### config.mk
export PLATFORM = ihp-sg13g2
export DESIGN_NAME = rcc_clk_div_mc
export DESIGN_NICKNAME = d
export VERILOG_FILES = /design/src/rtl/rcc_clk_div_pkg.sv /design/src/rtl/rcc_clk_div_ch.sv /design/src/rtl/rcc_clk_div_mc.sv
export SDC_FILE = /design/constraint.sdc
export NUM_CORES = 1
export LEC_CHECK = 0
export BUFFER_PORTS_ARGS = -buffer_cell sg13g2_buf_2
export CAP_MARGIN = 20
export CORE_UTILIZATION = 33
export DETAILED_ROUTE_END_ITERATION = 6
export GPL_TIMING_DRIVEN = 0
export PLACE_DENSITY = 0.62
export SLEW_MARGIN = 20
export SYNTH_ARGS = -nofsm -noshare
export SYNTH_HDL_FRONTEND = slang
export SYNTH_SLANG_ARGS = --single-unit
### constraint.sdc
create_clock -name i_clk -period 2.75 [get_ports i_clk]
set_clock_uncertainty 0.1 [all_clocks]
set_input_delay 0.55 -clock i_clk [delete_from_list [all_inputs] [get_ports i_clk]]
set_output_delay 0.55 -clock i_clk [all_outputs]
set_load 0.005 [all_outputs]
### src/rtl/rcc_clk_div_pkg.sv
// rcc_clk_div_pkg: shared types, constants and the ratio-bus slicing helper
// for the multi-channel RCC clock divider.
package rcc_clk_div_pkg;

   // Per-channel divider state.
   typedef enum logic [1:0] {
      ST_OFF  = 2'd0,
      ST_RUN  = 2'd1,
      ST_PEND = 2'd2
   } ch_state_e;

   // Smallest ratio that produces a running clock; 0 and 1 mean "channel off".
   localparam int RATIO_MIN     = 2;

   // Upper bounds for the generic slicing helper.
   localparam int RATIO_MAX_WID = 16;
   localparam int BUS_MAX_WID   = 256;

   // Extract channel k's ratio field of width wid from a packed ratio bus.
   function automatic logic [RATIO_MAX_WID-1:0] ratio_slice(
      input logic [BUS_MAX_WID-1:0] bus,
      input int                     k,
      input int                     wid
   );
      logic [RATIO_MAX_WID-1:0] mask;
      mask = (RATIO_MAX_WID'(1) << wid) - RATIO_MAX_WID'(1);
      return RATIO_MAX_WID'(bus >> (k * wid)) & mask;
   endfunction

endpackage

### src/rtl/rcc_clk_div_ch.sv
// rcc_clk_div_ch: one divider channel. Synchronises the 4-phase update request,
// runs the OFF/RUN/PEND FSM, and produces the registered divided clock.
// Optional macro RCC_CLK_DIV_ODD50_EN adds a negedge flop giving 50% duty for odd ratios.
module rcc_clk_div_ch
   import rcc_clk_div_pkg::*;
#(
   parameter int RATIO_WID  = 6,
   parameter int SYNC_STAGE = 2
) (
   input  logic                 i_clk,
   input  logic                 rst_n,
   input  logic [RATIO_WID-1:0] ratio,
   input  logic                 upd_req,
   output logic                 upd_ack,
   output logic                 o_clk,
   output logic                 div_en
);

   logic [SYNC_STAGE-1:0] sync_q, sync_d;
   logic                  req_prev_q, req_prev_d;
   ch_state_e             state_q, state_d;
   logic [RATIO_WID-1:0]  act_q, act_d;
   logic [RATIO_WID-1:0]  pend_q, pend_d;
   logic [RATIO_WID-1:0]  cnt_q, cnt_d;
   logic                  ack_q, ack_d;
   logic                  pos_q, pos_d;
   logic                  en_q, en_d;
   logic                  req_s, req_edge, period_end, apply;

   // Next-state logic: request edge detection, counter, FSM and registered outputs.
   always_comb begin
      sync_d     = SYNC_STAGE'({sync_q, upd_req});
      req_s      = sync_q[SYNC_STAGE-1];
      req_prev_d = req_s;
      // Edges arriving while an update is still outstanding are protocol errors and dropped.
      req_edge   = req_s & ~req_prev_q & ~ack_q & (state_q != ST_PEND);
      // With no running ratio the "period" ends every cycle, so an update from OFF lands at once.
      period_end = (act_q < RATIO_WID'(RATIO_MIN)) || (cnt_q == act_q - RATIO_WID'(1));
      apply      = (state_q == ST_PEND) && period_end;

      state_d = state_q;
      act_d   = act_q;
      pend_d  = pend_q;
      cnt_d   = cnt_q;

      if (req_edge) begin
         pend_d = ratio;
      end

      if ((state_q != ST_OFF) && (act_q >= RATIO_WID'(RATIO_MIN))) begin
         cnt_d = (cnt_q == act_q - RATIO_WID'(1)) ? '0 : cnt_q + RATIO_WID'(1);
      end

      case (state_q)
         ST_OFF: begin
            if (req_edge) state_d = ST_PEND;
         end
         ST_RUN: begin
            if (req_edge) state_d = ST_PEND;
         end
         ST_PEND: begin
            if (apply) begin
               act_d   = pend_q;
               cnt_d   = '0;
               state_d = (pend_q >= RATIO_WID'(RATIO_MIN)) ? ST_RUN : ST_OFF;
            end
         end
         default: state_d = ST_OFF;
      endcase

      ack_d = apply | (ack_q & req_s);
      en_d  = (act_d >= RATIO_WID'(RATIO_MIN));
      pos_d = en_d && (cnt_d < (act_d >> 1));
   end

   // State and output registers, cleared immediately by the (synchronised-release) reset.
   always_ff @(posedge i_clk or negedge rst_n) begin
      if (!rst_n) begin
         sync_q     <= '0;
         req_prev_q <= 1'b0;
         state_q    <= ST_OFF;
         act_q      <= '0;
         pend_q     <= '0;
         cnt_q      <= '0;
         ack_q      <= 1'b0;
         pos_q      <= 1'b0;
         en_q       <= 1'b0;
      end else begin
         sync_q     <= sync_d;
         req_prev_q <= req_prev_d;
         state_q    <= state_d;
         act_q      <= act_d;
         pend_q     <= pend_d;
         cnt_q      <= cnt_d;
         ack_q      <= ack_d;
         pos_q      <= pos_d;
         en_q       <= en_d;
      end
   end

   assign upd_ack = ack_q;
   assign div_en  = en_q;

`ifdef RCC_CLK_DIV_ODD50_EN
   logic neg_q, neg_d;

   // Half-cycle extension of the high phase, only for odd ratios.
   always_comb begin
      neg_d = pos_q & act_q[0];
   end

   // Falling-edge copy of the high phase.
   always_ff @(negedge i_clk or negedge rst_n) begin
      if (!rst_n) neg_q <= 1'b0;
      else        neg_q <= neg_d;
   end

   assign o_clk = pos_q | neg_q;
`else
   assign o_clk = pos_q;
`endif

endmodule

### src/rtl/rcc_clk_div_mc.sv
// rcc_clk_div_mc: CH_NUM independent glitch-free integer clock dividers sharing
// one source clock, with a shared reset-release synchroniser.
// Optional macro RCC_CLK_DIV_ODD50_EN (see rcc_clk_div_ch) gives 50% duty for odd ratios.
module rcc_clk_div_mc
   import rcc_clk_div_pkg::*;
#(
   parameter int CH_NUM     = 4,
   parameter int RATIO_WID  = 6,
   parameter int SYNC_STAGE = 2
) (
   input  logic                          i_clk,
   input  logic                          rst_n,
   input  logic                          testmode,
   input  logic [CH_NUM*RATIO_WID-1:0]   ratio,
   input  logic [CH_NUM-1:0]             upd_req,
   output logic [CH_NUM-1:0]             upd_ack,
   output logic [CH_NUM-1:0]             o_clk,
   output logic [CH_NUM-1:0]             div_en
);

   logic [SYNC_STAGE-1:0]   rst_sync_q, rst_sync_d;
   logic                    rst_int_n;
   logic [BUS_MAX_WID-1:0]  ratio_ext;

   // Reset synchroniser shift: assertion is immediate, release ripples through SYNC_STAGE flops.
   always_comb begin
      rst_sync_d = SYNC_STAGE'({rst_sync_q, 1'b1});
   end

   // Reset synchroniser flops.
   always_ff @(posedge i_clk or negedge rst_n) begin
      if (!rst_n) rst_sync_q <= '0;
      else        rst_sync_q <= rst_sync_d;
   end

   // DFT bypass lets scan control reset directly.
   assign rst_int_n = testmode ? rst_n : rst_sync_q[SYNC_STAGE-1];
   assign ratio_ext = BUS_MAX_WID'(ratio);

   for (genvar k = 0; k < CH_NUM; k++) begin : g_ch
      logic [RATIO_WID-1:0] ch_ratio;
      assign ch_ratio = RATIO_WID'(ratio_slice(ratio_ext, k, RATIO_WID));

      rcc_clk_div_ch #(
         .RATIO_WID  (RATIO_WID),
         .SYNC_STAGE (SYNC_STAGE)
      ) u_ch (
         .i_clk   (i_clk),
         .rst_n   (rst_int_n),
         .ratio   (ch_ratio),
         .upd_req (upd_req[k]),
         .upd_ack (upd_ack[k]),
         .o_clk   (o_clk[k]),
         .div_en  (div_en[k])
      );
   end

endmodule

# Yosys cells after proc, flatten, opt, wreduce, memory -nomap -nowiden
# Cells that the tools add are included.
# classes
n_mul,0
n_reduce_logical,32
div_mod_pow,0
muxes,41
magnitude_cmp,20
n_bitwise,28
eq_ne,24
shift,0
n_addsub,8
# ops
operator,count
$mux 6,24
$ge 6x2->1 const B,12
$add 6x1->6 const B,4
$eq 6x6->1,4
$lt 6x2->1 const B,4
$lt 6x5->1,4
$sub 6x1->6 const B,4
$and 1x1->1,16
$mux 2,8
$ne 2x1->1 const B,8
$pmux 2 s2,4
$logic_and 1x1->1,12
$eq 2x1->1 const B,4
$eq 2x2->1 const B,4
$logic_not 2->1,4
$ne 2x2->1 const B,4
$not 1->1,8
$reduce_and 2->1,4
$reduce_bool 2->1,4
$reduce_or 2->1,4
$mux 1,5
$logic_or 1x1->1,4
$or 1x1->1,4
# totals
input_bits,31
latchBits,0
rom_bits,0
reg_bits,106
wordCells,190
out_inout_bits,12
memories,0
ramBits,0

# Longest topological paths before layout
# Gate-level depths: netlist of the first run.
# depth
word_depth,8
mapped_depth,12
ltp_nobuf,9

# Cells and area by module
# A second synthesis of the first run with hierarchy kept.
# unflattened
hier_cells,540
hier_area_um2,9761.2
# modules_own_cells
mod,instances,seq_area_each_um2,cells_each,area_per_inst_um2
rcc_clk_div_ch,4,1273.7,134,2409.4
rcc_clk_div_mc,1,98.0,4,123.4

# Worst setup path before layout of the first run
# Ideal clock, no wire load.
# synth_timing
path_type,reg-to-reg
from,register g_ch[3].u_ch.act_q[3]
to,register g_ch[3].u_ch.pos_q
arrival_ns,1.611
path_stages_with_launch,13
t_required_ns,2.511
synth_period_minus_slack_ns,1.849
setup_slack_ns,0.901
cell_sequence,dfrbpq_1 buf_16 nor4_1 mux2_1 mux2_2 nor4_2 or2_2 buf_4 a21o_1 buf_4 nand3_1 and4_1 a221oi_1
# synth_between
elab_chain_len,8
# synth_rtl
element,line,rtl
"start, declared",rcc_clk_div_ch.sv:22,"logic [RATIO_WID-1:0] act_q, act_d;"
"start signal, assigned",rcc_clk_div_ch.sv:92,act_q <= act_d;
$sub 6x1->6,rcc_clk_div_ch.sv:38,period_end = (act_q < RATIO_WID'(RATIO_MIN)) || (cnt_q == act_q - RATIO_WID'(1));
$eq 6x6->1,rcc_clk_div_ch.sv:38,
$logic_or 1x1->1 (*),rcc_clk_div_ch.sv:38,
$logic_and 1x1->1 (*),rcc_clk_div_ch.sv:39,apply = (state_q == ST_PEND) && period_end;
$mux 6 (*),rcc_clk_div_ch.sv:62,if (apply) begin
$mux 6 (*),rcc_clk_div_ch.sv:54,case (state_q)
net g_ch[3].u_ch.act_d[4],rcc_clk_div_ch.sv:22,
$ge 6x2->1 / $lt 6x5->1 (equally long branches),"rcc_clk_div_ch.sv:72, rcc_clk_div_ch.sv:73",
$logic_and 1x1->1 (*),rcc_clk_div_ch.sv:73,pos_d = en_d && (cnt_d < (act_d >> 1));
net g_ch[3].u_ch.pos_d,rcc_clk_div_ch.sv:26,"logic pos_q, pos_d;"
"end signal, assigned",rcc_clk_div_ch.sv:96,pos_q <= pos_d;
"end, declared",rcc_clk_div_ch.sv:26,
# The timed path passes the listed nets; every way through them passes the cells marked *.
# A chain may end at the register's enable or synchronous reset.

# Final worst setup path of the first run
# Same ends and word-level chain as after synthesis.

==> results of run 1 <==
kinds of logic after synthesis:
kind of cell	Yosys count
XOR/XNOR	38
other	1
buffers and inverters	103
AO/OA/AOI/OAI	122
multiplexers	40
AND/OR/NAND/NOR	261
flip-flops	106
critical path, delay by kind of cell (launching register included):
| kind | cells | cell delay, ns |
|---|---|---|
| simple gates | 4 | 0.63 |
| flops | 1 | 0.20 |
| compound gates | 3 | 0.50 |
| mux | 2 | 0.34 |
| buf+inv | 2 | 0.20 |
per-stage QoR:
stage / worst slack, ns / total power, mW
global route: 0.456 / 7.91
CTS: 0.628 / 7.50
finish: 0.633 / 7.46
detailed placement: 0.654 / 6.11
global placement: 0.319 / 6.07
floorplan: 0.855 / 5.47
routing by layer:
layer,up-vias,global-route usage [%]
Metal3,49,8.65
Metal4,0,0
Metal2,2100,13.1
Metal1,2542,-
Metal5,-,0
layout by cell type (no fill, tap or decap), drive strengths merged, types with 4 or more instances in the layout:
cell type | synthesis | final
nand2b | 21 | 21
nand4 | 6 | 6
nand2 | 56 | 56
mux2 | 40 | 40
nor2b | 12 | 12
buf | 58 | 144
and2 | 29 | 29
nor4 | 20 | 20
a22oi | 11 | 11
nor3 | 8 | 8
dfrbpq | 106 | 106
xor2 | 16 | 16
nand3b | 11 | 11
and3 | 4 | 4
a21oi | 25 | 25
or2 | 7 | 7
a21o | 18 | 18
and4 | 6 | 6
xnor2 | 22 | 22
o21ai | 48 | 48
a221oi | 20 | 20
nor2 | 56 | 56
inv | 45 | 51
nand3 | 19 | 19
power breakdown:
part           internal [mW]  switching (mW)  total [mW]
registers               2.96           0.261        3.22
logic                   1.39            1.51        2.90
clock network          0.878           0.464        1.34
state kept, by name, summed over array words and instances (netlist names):
| signal | flops |
|---|---|
| g_ch.u_ch.state_q | 8 |
| g_ch.u_ch.o_clk | 4 |
| rst_sync_q | 2 |
| g_ch.u_ch.cnt_q | 24 |
| g_ch.u_ch.upd_ack | 4 |
| g_ch.u_ch.pend_q | 24 |
| g_ch.u_ch.div_en | 4 |
| g_ch.u_ch.act_q | 24 |
| g_ch.u_ch.sync_q | 8 |
| g_ch.u_ch.req_prev_q | 4 |
layout make-up:
cell class / count / area (um^2)
fill: 2086 / 20700
clock buffer: 17 / 749
timing repair buffer: 69 / 577
clock inverter: 6 / 32.7
multi-input combinational: 461 / 4980
inverter: 45 / 245
sequential: 106 / 5190
tie: 1 / 7.26
buffer: 58 / 631
worst max-delay path by stage:
stage	to	slack (ns)
2_1_floorplan	g_ch[0].u_ch.act_q[0]$_DFF_PN0_	0.86
3_3_place_gp	g_ch[0].u_ch.pend_q[0]$_DFFE_PN0P_	0.32
3_5_place_dp	g_ch[3].u_ch.o_clk$_DFF_PN0_	0.65
4_1_cts	g_ch[3].u_ch.o_clk$_DFF_PN0_	0.63
5_1_grt	g_ch[1].u_ch.o_clk$_DFF_PN0_	0.46
6_report	g_ch[3].u_ch.o_clk$_DFF_PN0_	0.63
==> impl_results.md, run 1 <==
- Yosys warnings: 1
- Largest net degree at the start of global routing: 17
- Deepest clock path buffer count: 2
- FF-to-FF setup slack: 0.63 ns
- Crit path from: g_ch[3].u_ch.act_q[3]$_DFF_PN0_
- Post-DP Area: 11,600 um^2
- Post-Layout Cell Count: 763
- Cell count after synthesis: 671
- Dpl cells: 740
- Synth top cells by count: 106 x dfrbpq_1, 56 x nand2_1, 55 x nor2_1
- Hold EP: g_ch[3].u_ch.sync_q[1]$_DFF_PN0_
- Post-synthesis simple-gate area fraction: 21.5%
- Tapcells: 0
- Leak Pwr: 1360 nW
- WL Metal2: 9850 um
- CP max FO: 6
- Yosys reg bits: 106
- H-tree levels: 4
- Top_reg_cell synth: dfrbpq_1
- Crit-path slowest cell: nor4_2
- Vias/cell: 6.15
- Max-slew headroom: 86.1%
- Most frequent cell after synthesis: dfrbpq_1
- Reg2Reg Launch Point: g_ch[3].u_ch.act_q[3]$_DFF_PN0_
- Final period util: 77.0%
- Worst VDD drop: 6.46 mV
- Reg2reg path depth: 11
- Total CTS buffers: 17
- Post-CTS sizing: 0
- Residual DRC count: 0
- Post-synth top area cell: dfrbpq_1
- Ant. Diodes: 0
- Layout area overhead: 12.3%
- WHS Path Cells: 0
- Final worst path period need: 2.12 ns
- Unrepaired setup endpoints after global routing: no
- Setup_tns: 0 ns
- Final net count: 790
- Final Util: 37.5%
- Worst r2r dst: g_ch[3].u_ch.o_clk$_DFF_PN0_
- Die Wd: 218 um
- I/O pins: 43
- Critical path required time: 2.81 ns
- Main combinational cell family by area after synthesis: simple AND/OR/NAND/NOR gates
- Post-synthesis compound-gate area fraction: 11.9%
- Setup CP Type: reg2reg
- Clock Sinks: 106
- Routed WL: 18,400 um
- Max Cap Viol: 0
- Setup crit end kind: register
- Die area: 47,600 um^2
- CP Launch Type: register
- First-iteration detailed-routing DRC count: 175
- Max Freq: 0.472 GHz
- Post-synthesis cell type count: 38
- Avg Inst Size Synth: 16.5 um^2
- Initial antenna violation count: 0
- Max-fanout violation count: 1
- Setup-failing EPs final: 0
- Detailed-route via count: 4,691
- Setup Buffers After CTS: 0
- Routed WL per cell: 24.1 um
- I/O Buffers: 42
- Worst Hold Launch: g_ch[3].u_ch.sync_q[0]$_DFF_PN0_
- CTS tree: built
- Mux contribution to synthesized area: 6.66%
- First-pass GRT wire length: 29,800 um
- Design area: 12,400 um^2
- Sequential cell area fraction in the yosys report: 47.0%
- Post-DP HPWL: 13,700 um
- Fraction of layout cells with a size suffix above 1: 14.0%
- Syn Nets: 702
- # rows: 48
- Fin. Hold Viols: 0
- Clock Latency Late Sink: 0.30 ns
- Worst hold margin: 0.0921 ns
- Antenna viol nets, final: 0
- CP peak stage delay: 0.26 ns
- GPL Wtd Cong: 0.480
- Synthesized area: 11,100 um^2
- Number of global-route vias before repair: 4,928
- # hold bufs at CTS: 0
- Least-Margin Pin Slew: 0.348 ns
- Die Y: 218 um
- Core footprint: 33,100 um^2
- Starting Density: 33.4%
- Pwr Density: 601 nW/um^2
- Fin. max-slew vios: 0
- Metal4 WL post-DR: 211 um
- Worst Path Arrival: 2.18 ns
- CP most frequent cell: o21ai_1
- Global-route usage over all layers: 5.33%
- TritonRoute pass-1 iters: 4
- Synth top area cells: dfrbpq_1 47%, mux2_1 5.6%, o21ai_1 3.9%
- CTS clk-pin slew, worst paths: 0.03 ns
- Root buf cell: buf_8
- Remaining Overflow, GRT: 0
- XOR/XNOR Fraction of Synth Area: 4.99%
- Worst-path cell chain: buf_16 -> nor4_1 -> mux2_1 -> mux2_2 -> nor4_2 -> o21ai_1 -> buf_4 -> o21ai_1 -> nand2_1 -> and3_1 -> a221oi_1
- DR top layer: Metal4
- Worst hold path class: reg2reg
- Failing checks: max-fanout violations
- Share of the synthesized area in the top cell type: 47.0%
- Wire length on Metal3: 8310 um
- Status: complete, but fails checks
No activity file was read; power rests on OpenSTA's default activity.
==> inputs of run 2 (changes only) <==
- clock period: 2.75 -> 1.88 ns (I/O delays scaled with it)
==> impl_results.md, run 2 (synthesis gave the netlist of run 1 again) <==
- Status: complete, but fails checks (unchanged)
- Failing checks: max-fanout violations, negative setup slack (was max-fanout violations)
- Global-route usage over all layers: 5.55% (was 5.33%)
- Root buf cell: buf_8 (unchanged)
- Detailed-route via count: 4,982 (was 4,691)
- Die Wd: 218 um (unchanged)
- Remaining Overflow, GRT: 0 (unchanged)
- First-pass GRT wire length: 31,100 um (was 29,800 um)
- TritonRoute pass-1 iters: 4 (unchanged)
- WP buf/inv: 3 (was 2)
- Worst Setup Slack post-DPL: -0.216 ns (was 0.654 ns)
- Number of global-route vias before repair: 5,085 (was 4,928)
- Sw Ratio: 30.6% (was 29.9%)
- I/O Buffers: 42 (unchanged)
- # rows: 48 (unchanged)
- Clock network power share: 17.2% (was 18.0%)
- Final period util: 102% (was 77.0%)
- Cell internal pwr: 7.92 mW (was 5.22 mW)
- CTS tree: built (unchanged)
- I/O pins: 43 (unchanged)
- Pwr Density: 879 nW/um^2 (was 601 nW/um^2)
- Max Cap Viol: 0 (unchanged)
- First-iteration detailed-routing DRC count: 201 (was 175)
- # hold bufs at CTS: 0 (unchanged)
- H-tree levels: 4 (unchanged)
- Layout area overhead: 17.4% (was 12.3%)
- Leak Pwr: 1330 nW (was 1360 nW)
- Max Freq: 0.519 GHz (was 0.472 GHz)
- Clock Latency Late Sink: 0.30 ns (about the same)
- Flop pwr share: 42.1% (was 43.2%)
- Max-slew headroom: 86.2% (was 86.1%)
- Ant. Diodes: 0 (unchanged)
- Initial antenna violation count: 0 (unchanged)
- Die area: 47,600 um^2 (unchanged)
- Dpl cells: 740 (unchanged)
- CP Launch Type: register (unchanged)
- Worst-path cell chain: buf_16 -> nor2_1 -> a21oi_1 -> o21ai_1 -> buf_1 -> o21ai_1 -> buf_1 -> a21o_1 -> a21o_1 -> o21ai_1 -> a221oi_1 -> a21o_1 (was buf_16 -> nor4_1 -> mux2_1 -> mux2_2 -> nor4_2 -> o21ai_1 -> buf_4 -> o21ai_1 -> nand2_1 -> and3_1 -> a221oi_1)
- Clock Sinks: 106 (unchanged)
- Combinational share of power: 40.7% (was 38.8%)
- Routed WL: 19,600 um (was 18,400 um)
- Worst hold path class: in2reg (was reg2reg)
- CP max FO: 8 (was 6)
- Final net count: 838 (was 790)
- Post-DP Area: 11,600 um^2 (unchanged)
- CTS clk-pin slew, worst paths: 0.03 ns (about the same)
- Post-DP HPWL: 13,700 um (unchanged)
- Fin. max-slew vios: 0 (unchanged)
- NetSw: 3.49 mW (was 2.23 mW)
- Worst Path Arrival: 2.01 ns (was 2.18 ns)
- Final worst path period need: 1.93 ns (was 2.12 ns)
- Die Y: 218 um (unchanged)
- Fraction of layout cells with a size suffix above 1: 19.0% (was 14.0%)
- Setup CP Type: reg2reg (unchanged)
- Most frequent cells in the layout: 94 x dfrbpq_1, 91 x buf_1, 65 x buf_2, 54 x nor2_1, 53 x nand2_1 (was 106 x dfrbpq_1, 56 x nand2_1, 55 x nor2_1, 55 x buf_1, 54 x buf_2)
- Deepest clock path buffer count: 2 (unchanged)
- Routed WL per cell: 24.2 um (was 24.1 um)
- Setup crit end kind: register (unchanged)
- Largest regs: g_ch.u_ch.act_q x24, g_ch.u_ch.cnt_q x24, g_ch.u_ch.pend_q x24 (unchanged)
- Total power: 11.4 mW (was 7.46 mW)
- Crit-path slowest cell: o21ai_1 (was nor4_2)
- Largest net degree at the start of global routing: 17 (unchanged)
- Tapcells: 0 (unchanged)
- Final Util: 39.2% (was 37.5%)
- Starting Density: 33.4% (unchanged)
- Post-Layout Cell Count: 811 (was 763)
- Total CTS buffers: 17 (unchanged)
- Worst VDD drop: 8.24 mV (was 6.46 mV)
- Vias/cell: 6.14 (was 6.15)
- GPL Wtd Cong: 0.480 (unchanged)
- Antenna viol nets, final: 0 (unchanged)
- Core footprint: 33,100 um^2 (unchanged)
- CP peak stage delay: 0.26 ns (about the same)
- CP delay by family, top: compound AO/OA/AOI/OAI gates (was simple AND/OR/NAND/NOR gates)
- Setup-failing EPs final: 2 (was 0)
- Unrepaired setup endpoints after global routing: yes (was no)
- Critical path required time: 1.97 ns (was 2.81 ns)
- Most common cell after layout, fill and taps aside: dfrbpq_1 (unchanged)
- Design area: 13,000 um^2 (was 12,400 um^2)
- Least-Margin Pin Slew: 0.345 ns (was 0.348 ns)
- Fin. Hold Viols: 0 (unchanged)
- Residual DRC count: 0 (unchanged)
- Final worst slack: -0.0461 ns (was 0.633 ns)
- Max-fanout violation count: 1 (unchanged)
==> run 2: cell types whose count changed in the layout (fill, tap and decap cells not counted), sizes merged <==
cell / before / now
buf: 144 / 192
==> run 2: timing repair <==
item / 4_1_cts / 5_1_grt
pin swaps: 27 / 36
setup endpoints to repair: 7 / 9
resized for setup: 27 / 27
setup buffers: 36 / 24
==> run 2: final cells by class <==
type	count	area, um^2
Fill cell	2065	20100
Sequential cell	106	5210
Multi-Input combinational cell	461	5130
Timing Repair Buffer	128	1130
Clock buffer	17	749
Buffer	47	474
Inverter	45	249
Clock inverter	6	32.7
Tie cell	1	7.26
==> run 2: power by group through the flow <==
stage	clock (mW)	sequential, mW	combinational, mW
after global placement	0	4.75	4.13
after detailed placement	0	4.75	4.19
after floorplan	0	4.63	3.37
after CTS	2.01	4.76	4.41
after global routing	2.10	4.88	5.10
final	1.96	4.80	4.65
==> run 2: per-stage QoR <==
step                      hold WS [ns]  setup TNS, ns
after floorplan                 0.0836              0
after global placement          0.0845         -35.18
after detailed placement        0.0842         -0.888
after CTS                       0.0342        -0.0887
after global routing            0.0159         -0.541
final                           0.0587        -0.0462
==> run 2: worst register-to-register path, delay by kind of cell, from the launching register on <==
| kind | cells | stage delay [ns] |
|---|---|---|
| compound gates | 8 | 1.08 |
| buf+inv | 3 | 0.31 |
| flops | 1 | 0.20 |
| simple gates | 1 | 0.11 |
==> run 2: path summary, 6_finish.rpt <==
path	start	to	slack, ns	depth (start not counted)
setup reg to reg	g_ch[1].u_ch.act_q[1]$_DFF_PN0_	g_ch[1].u_ch.o_clk$_DFF_PN0_	-0.05	12
hold / removal	upd_req[2]	g_ch[2].u_ch.sync_q[0]$_DFF_PN0_	0.06	1
setup / recovery	g_ch[1].u_ch.act_q[1]$_DFF_PN0_	g_ch[1].u_ch.o_clk$_DFF_PN0_	-0.05	12
hold reg to reg	g_ch[3].u_ch.sync_q[0]$_DFF_PN0_	g_ch[3].u_ch.sync_q[1]$_DFF_PN0_	0.09	0
min in group asynchronous	rst_n	rst_sync_q[1]$_DFF_PN0_	0.15	1
max in group asynchronous	rst_sync_q[1]$_DFF_PN0_	g_ch[0].u_ch.pend_q[5]$_DFFE_PN0P_	0.61	4
==> run 2: metal layers <==
| layer | wire length [um] | GRT usage [%] | up-vias |
|---|---|---|---|
| Metal1 | - | - | 2643 |
| Metal2 | 10600 | 13.9 | 2247 |
| Metal5 | 18 | 0 | - |
| Metal3 | 8580 | 8.85 | 90 |
| Metal4 | 362 | 0 | 2 |
==> inputs of run 3 (changes only) <==
- CORE_ASPECT_RATIO: unset -> 0.8
- HOLD_SLACK_MARGIN: unset -> 0.05
==> impl_results.md, run 3 (synthesis gave the netlist of run 1 again) <==
- Layout area overhead: 18.2% (was 17.4%)
- Fillers: 1,994 (was 2,065)
- Total CTS buffers: 17 (unchanged)
- Global-route usage over all layers: 5.62% (was 5.55%)
- Setup-failing EPs final: 2 (unchanged)
- Worst Hold Launch: g_ch[1].u_ch.sync_q[0]$_DFF_PN0_ (was upd_req[2])
- Critical path required time: 1.97 ns (about the same)
- Fin. max-slew vios: 0 (unchanged)
- Antenna viol nets, final: 0 (unchanged)
- Final period util: 101% (was 102%)
- Max-fanout violation count: 1 (unchanged)
- Worst hold path class: reg2reg (was in2reg)
- Leak Pwr: 1290 nW (was 1330 nW)
- Unrepaired setup endpoints after global routing: yes (unchanged)
- Worst r2r dst: g_ch[1].u_ch.o_clk$_DFF_PN0_ (unchanged)
- Routed WL: 19,700 um (was 19,600 um)
- Die Wd: 240 um (was 218 um)
- Worst Path Arrival: 1.99 ns (was 2.01 ns)
- Deepest clock path buffer count: 2 (unchanged)
- Least-Margin Pin Slew: 0.432 ns (was 0.345 ns)
- WHS Path Cells: 0 (was 1)
- Ant. Diodes: 0 (unchanged)
- I/O Buffers: 42 (unchanged)
- First-pass GRT wire length: 31,500 um (was 31,100 um)
- Clock Latency Late Sink: 0.30 ns (about the same)
- Setup CP Type: reg2reg (unchanged)
- Reg2Reg Launch Point: g_ch[1].u_ch.act_q[1]$_DFF_PN0_ (unchanged)
- Fin. Hold Viols: 0 (unchanged)
- Die Y: 199 um (was 218 um)
- Reg2reg path depth: 12 (unchanged)
- Die area: 47,600 um^2 (about the same)
- Post-DP HPWL: 14,200 um (was 13,700 um)
- Remaining Overflow, GRT: 0 (unchanged)
- CTS clk-pin slew, worst paths: 0.03 ns (about the same)
- Most frequent cells in the layout: 99 x buf_1, 98 x dfrbpq_1, 59 x buf_2, 54 x nor2_1, 51 x nand2_1 (was 94 x dfrbpq_1, 91 x buf_1, 65 x buf_2, 54 x nor2_1, 53 x nand2_1)
- Dpl cells: 739 (was 740)
- CTS tree: built (unchanged)
- Fraction of layout cells with a size suffix above 1: 17.6% (was 19.0%)
- Largest regs: g_ch.u_ch.act_q x24, g_ch.u_ch.cnt_q x24, g_ch.u_ch.pend_q x24 (unchanged)
- GPL Wtd Cong: 0.468 (was 0.480)
- Core footprint: 32,400 um^2 (was 33,100 um^2)
- FF-to-FF setup slack: -0.02 ns (was -0.05 ns)
- Max Freq: 0.525 GHz (was 0.519 GHz)
- # rows: 42 (was 48)
- Post-Layout Cell Count: 818 (was 811)
- Worst VDD drop: 11.2 mV (was 8.24 mV)
- Max Cap Viol: 0 (unchanged)
- H-tree levels: 4 (unchanged)
- Clock Sinks: 106 (unchanged)
- Hold EP: g_ch[1].u_ch.sync_q[1]$_DFF_PN0_ (was g_ch[2].u_ch.sync_q[0]$_DFF_PN0_)
- Max-slew headroom: 82.8% (was 86.2%)
- Detailed-route via count: 4,937 (was 4,982)
- Root buf cell: buf_8 (unchanged)
- TritonRoute pass-1 iters: 4 (unchanged)
- Final net count: 845 (was 838)
- Final worst path period need: 1.90 ns (was 1.93 ns)
- Vias/cell: 6.04 (was 6.14)
- Register area: 5210 um^2 (about the same)
- CP max FO: 7 (was 8)
- Setup crit end kind: register (unchanged)
- Routed WL per cell: 24.1 um (was 24.2 um)
- Tapcells: 0 (unchanged)
- Crit path from: g_ch[1].u_ch.act_q[1]$_DFF_PN0_ (unchanged)
- Residual DRC count: 0 (unchanged)
- First-iteration detailed-routing DRC count: 236 (was 201)
- Status: complete, but fails checks (unchanged)
- Pwr Density: 875 nW/um^2 (was 879 nW/um^2)
- Most common cell after layout, fill and taps aside: buf_1 (was dfrbpq_1)
- Initial antenna violation count: 0 (unchanged)
- Total power: 11.4 mW (about the same)
- I/O pins: 43 (unchanged)
- Final worst slack: -0.0240 ns (was -0.0461 ns)
- Largest net degree at the start of global routing: 17 (unchanged)
- Starting Density: 34.1% (was 33.4%)
- Multi-input logic area: 5110 um^2 (was 5130 um^2)
- Number of global-route vias before repair: 5,195 (was 5,085)
- CP Launch Type: register (unchanged)
- Failing checks: max-fanout violations, negative setup slack (unchanged)
## run 3: cell count changes in the layout (fill, tap and decap cells not counted), sizes merged
cell / delta
dlygate4sd3: +4
buf: +3
## run 3: report_power, final
part	internal (mW)	total, mW	switching [mW]
logic	2.31	4.65	2.34
registers	4.35	4.83	0.482
clock network	1.28	1.96	0.674
## run 3: timing repair
| item | CTS | global route |
|---|---|---|
| hold buffers | 4 | 0 |
| hold endpoints to repair | 4 | 0 |
| pin swaps | 25 | 42 |
| endpoints found under the setup margin | 8 | 8 |
| gates resized for setup | 18 | 31 |
| setup buffers | 23 | 42 |
## run 3: cell type report
type                    instances  area share [%]
flip-flops and latches        106            39.9
multi-input cells             461            39.1
repair buffers                136            9.18
clock buffers                  17            5.73
plain buffers                  46            3.97
inverters                      45            1.89
clock inverters                 6           0.250
tie cells                       1          0.0555
## run 3: per-stage QoR
stage | utilization, % | hold slack (ns) | setup slack, ns | setup TNS, ns | area (um^2)
after detailed placement | 35.9 | 0.0842 | -0.231 | -0.813 | 11600
after floorplan | - | 0.0836 | 0.0305 | 0 | 11100
final | 40.3 | 0.0922 | -0.0240 | -0.0472 | 13100
after global routing | 40.3 | 0.0953 | -0.148 | -0.566 | 13100
after global placement | 35.3 | 0.0837 | -0.337 | -32.44 | 11400
after CTS | 39.1 | 0.0925 | -0.0444 | -0.106 | 12700
## run 3: worst max-delay path, stage by stage, from the launching register on
cell,delay [ns]
dfrbpq_2,0.19
buf_8,0.08
nor4_2,0.13
buf_2,0.13
and4_1,0.16
a21oi_2,0.05
or4_1,0.24
buf_8,0.10
a21o_1,0.11
a21o_1,0.12
o21ai_1,0.13
a221oi_1,0.12
a21o_1,0.13
## run 3: worst max-delay path by stage
| stage | endpoint | slack [ns] |
|---|---|---|
| final | g_ch[1].u_ch.o_clk$_DFF_PN0_ | -0.02 |
| after detailed placement | g_ch[1].u_ch.o_clk$_DFF_PN0_ | -0.23 |
| after global placement | g_ch[3].u_ch.act_q[5]$_DFF_PN0_ | -0.34 |
| after floorplan | g_ch[3].u_ch.o_clk$_DFF_PN0_ | 0.03 |
| after CTS | g_ch[3].u_ch.o_clk$_DFF_PN0_ | -0.04 |
| after global routing | g_ch[3].u_ch.o_clk$_DFF_PN0_ | -0.15 |
## run 3: layer usage
layer | vias up | track usage [%] | part of all wire (%) | wire length, um
Metal4 | 0 | 0 | 1.3 | 256
Metal1 | 2654 | - | - | -
Metal2 | 2220 | 13.1 | 52 | 10300
Metal3 | 63 | 9.75 | 47 | 9220
Metal5 | - | 0 | 0 | 0
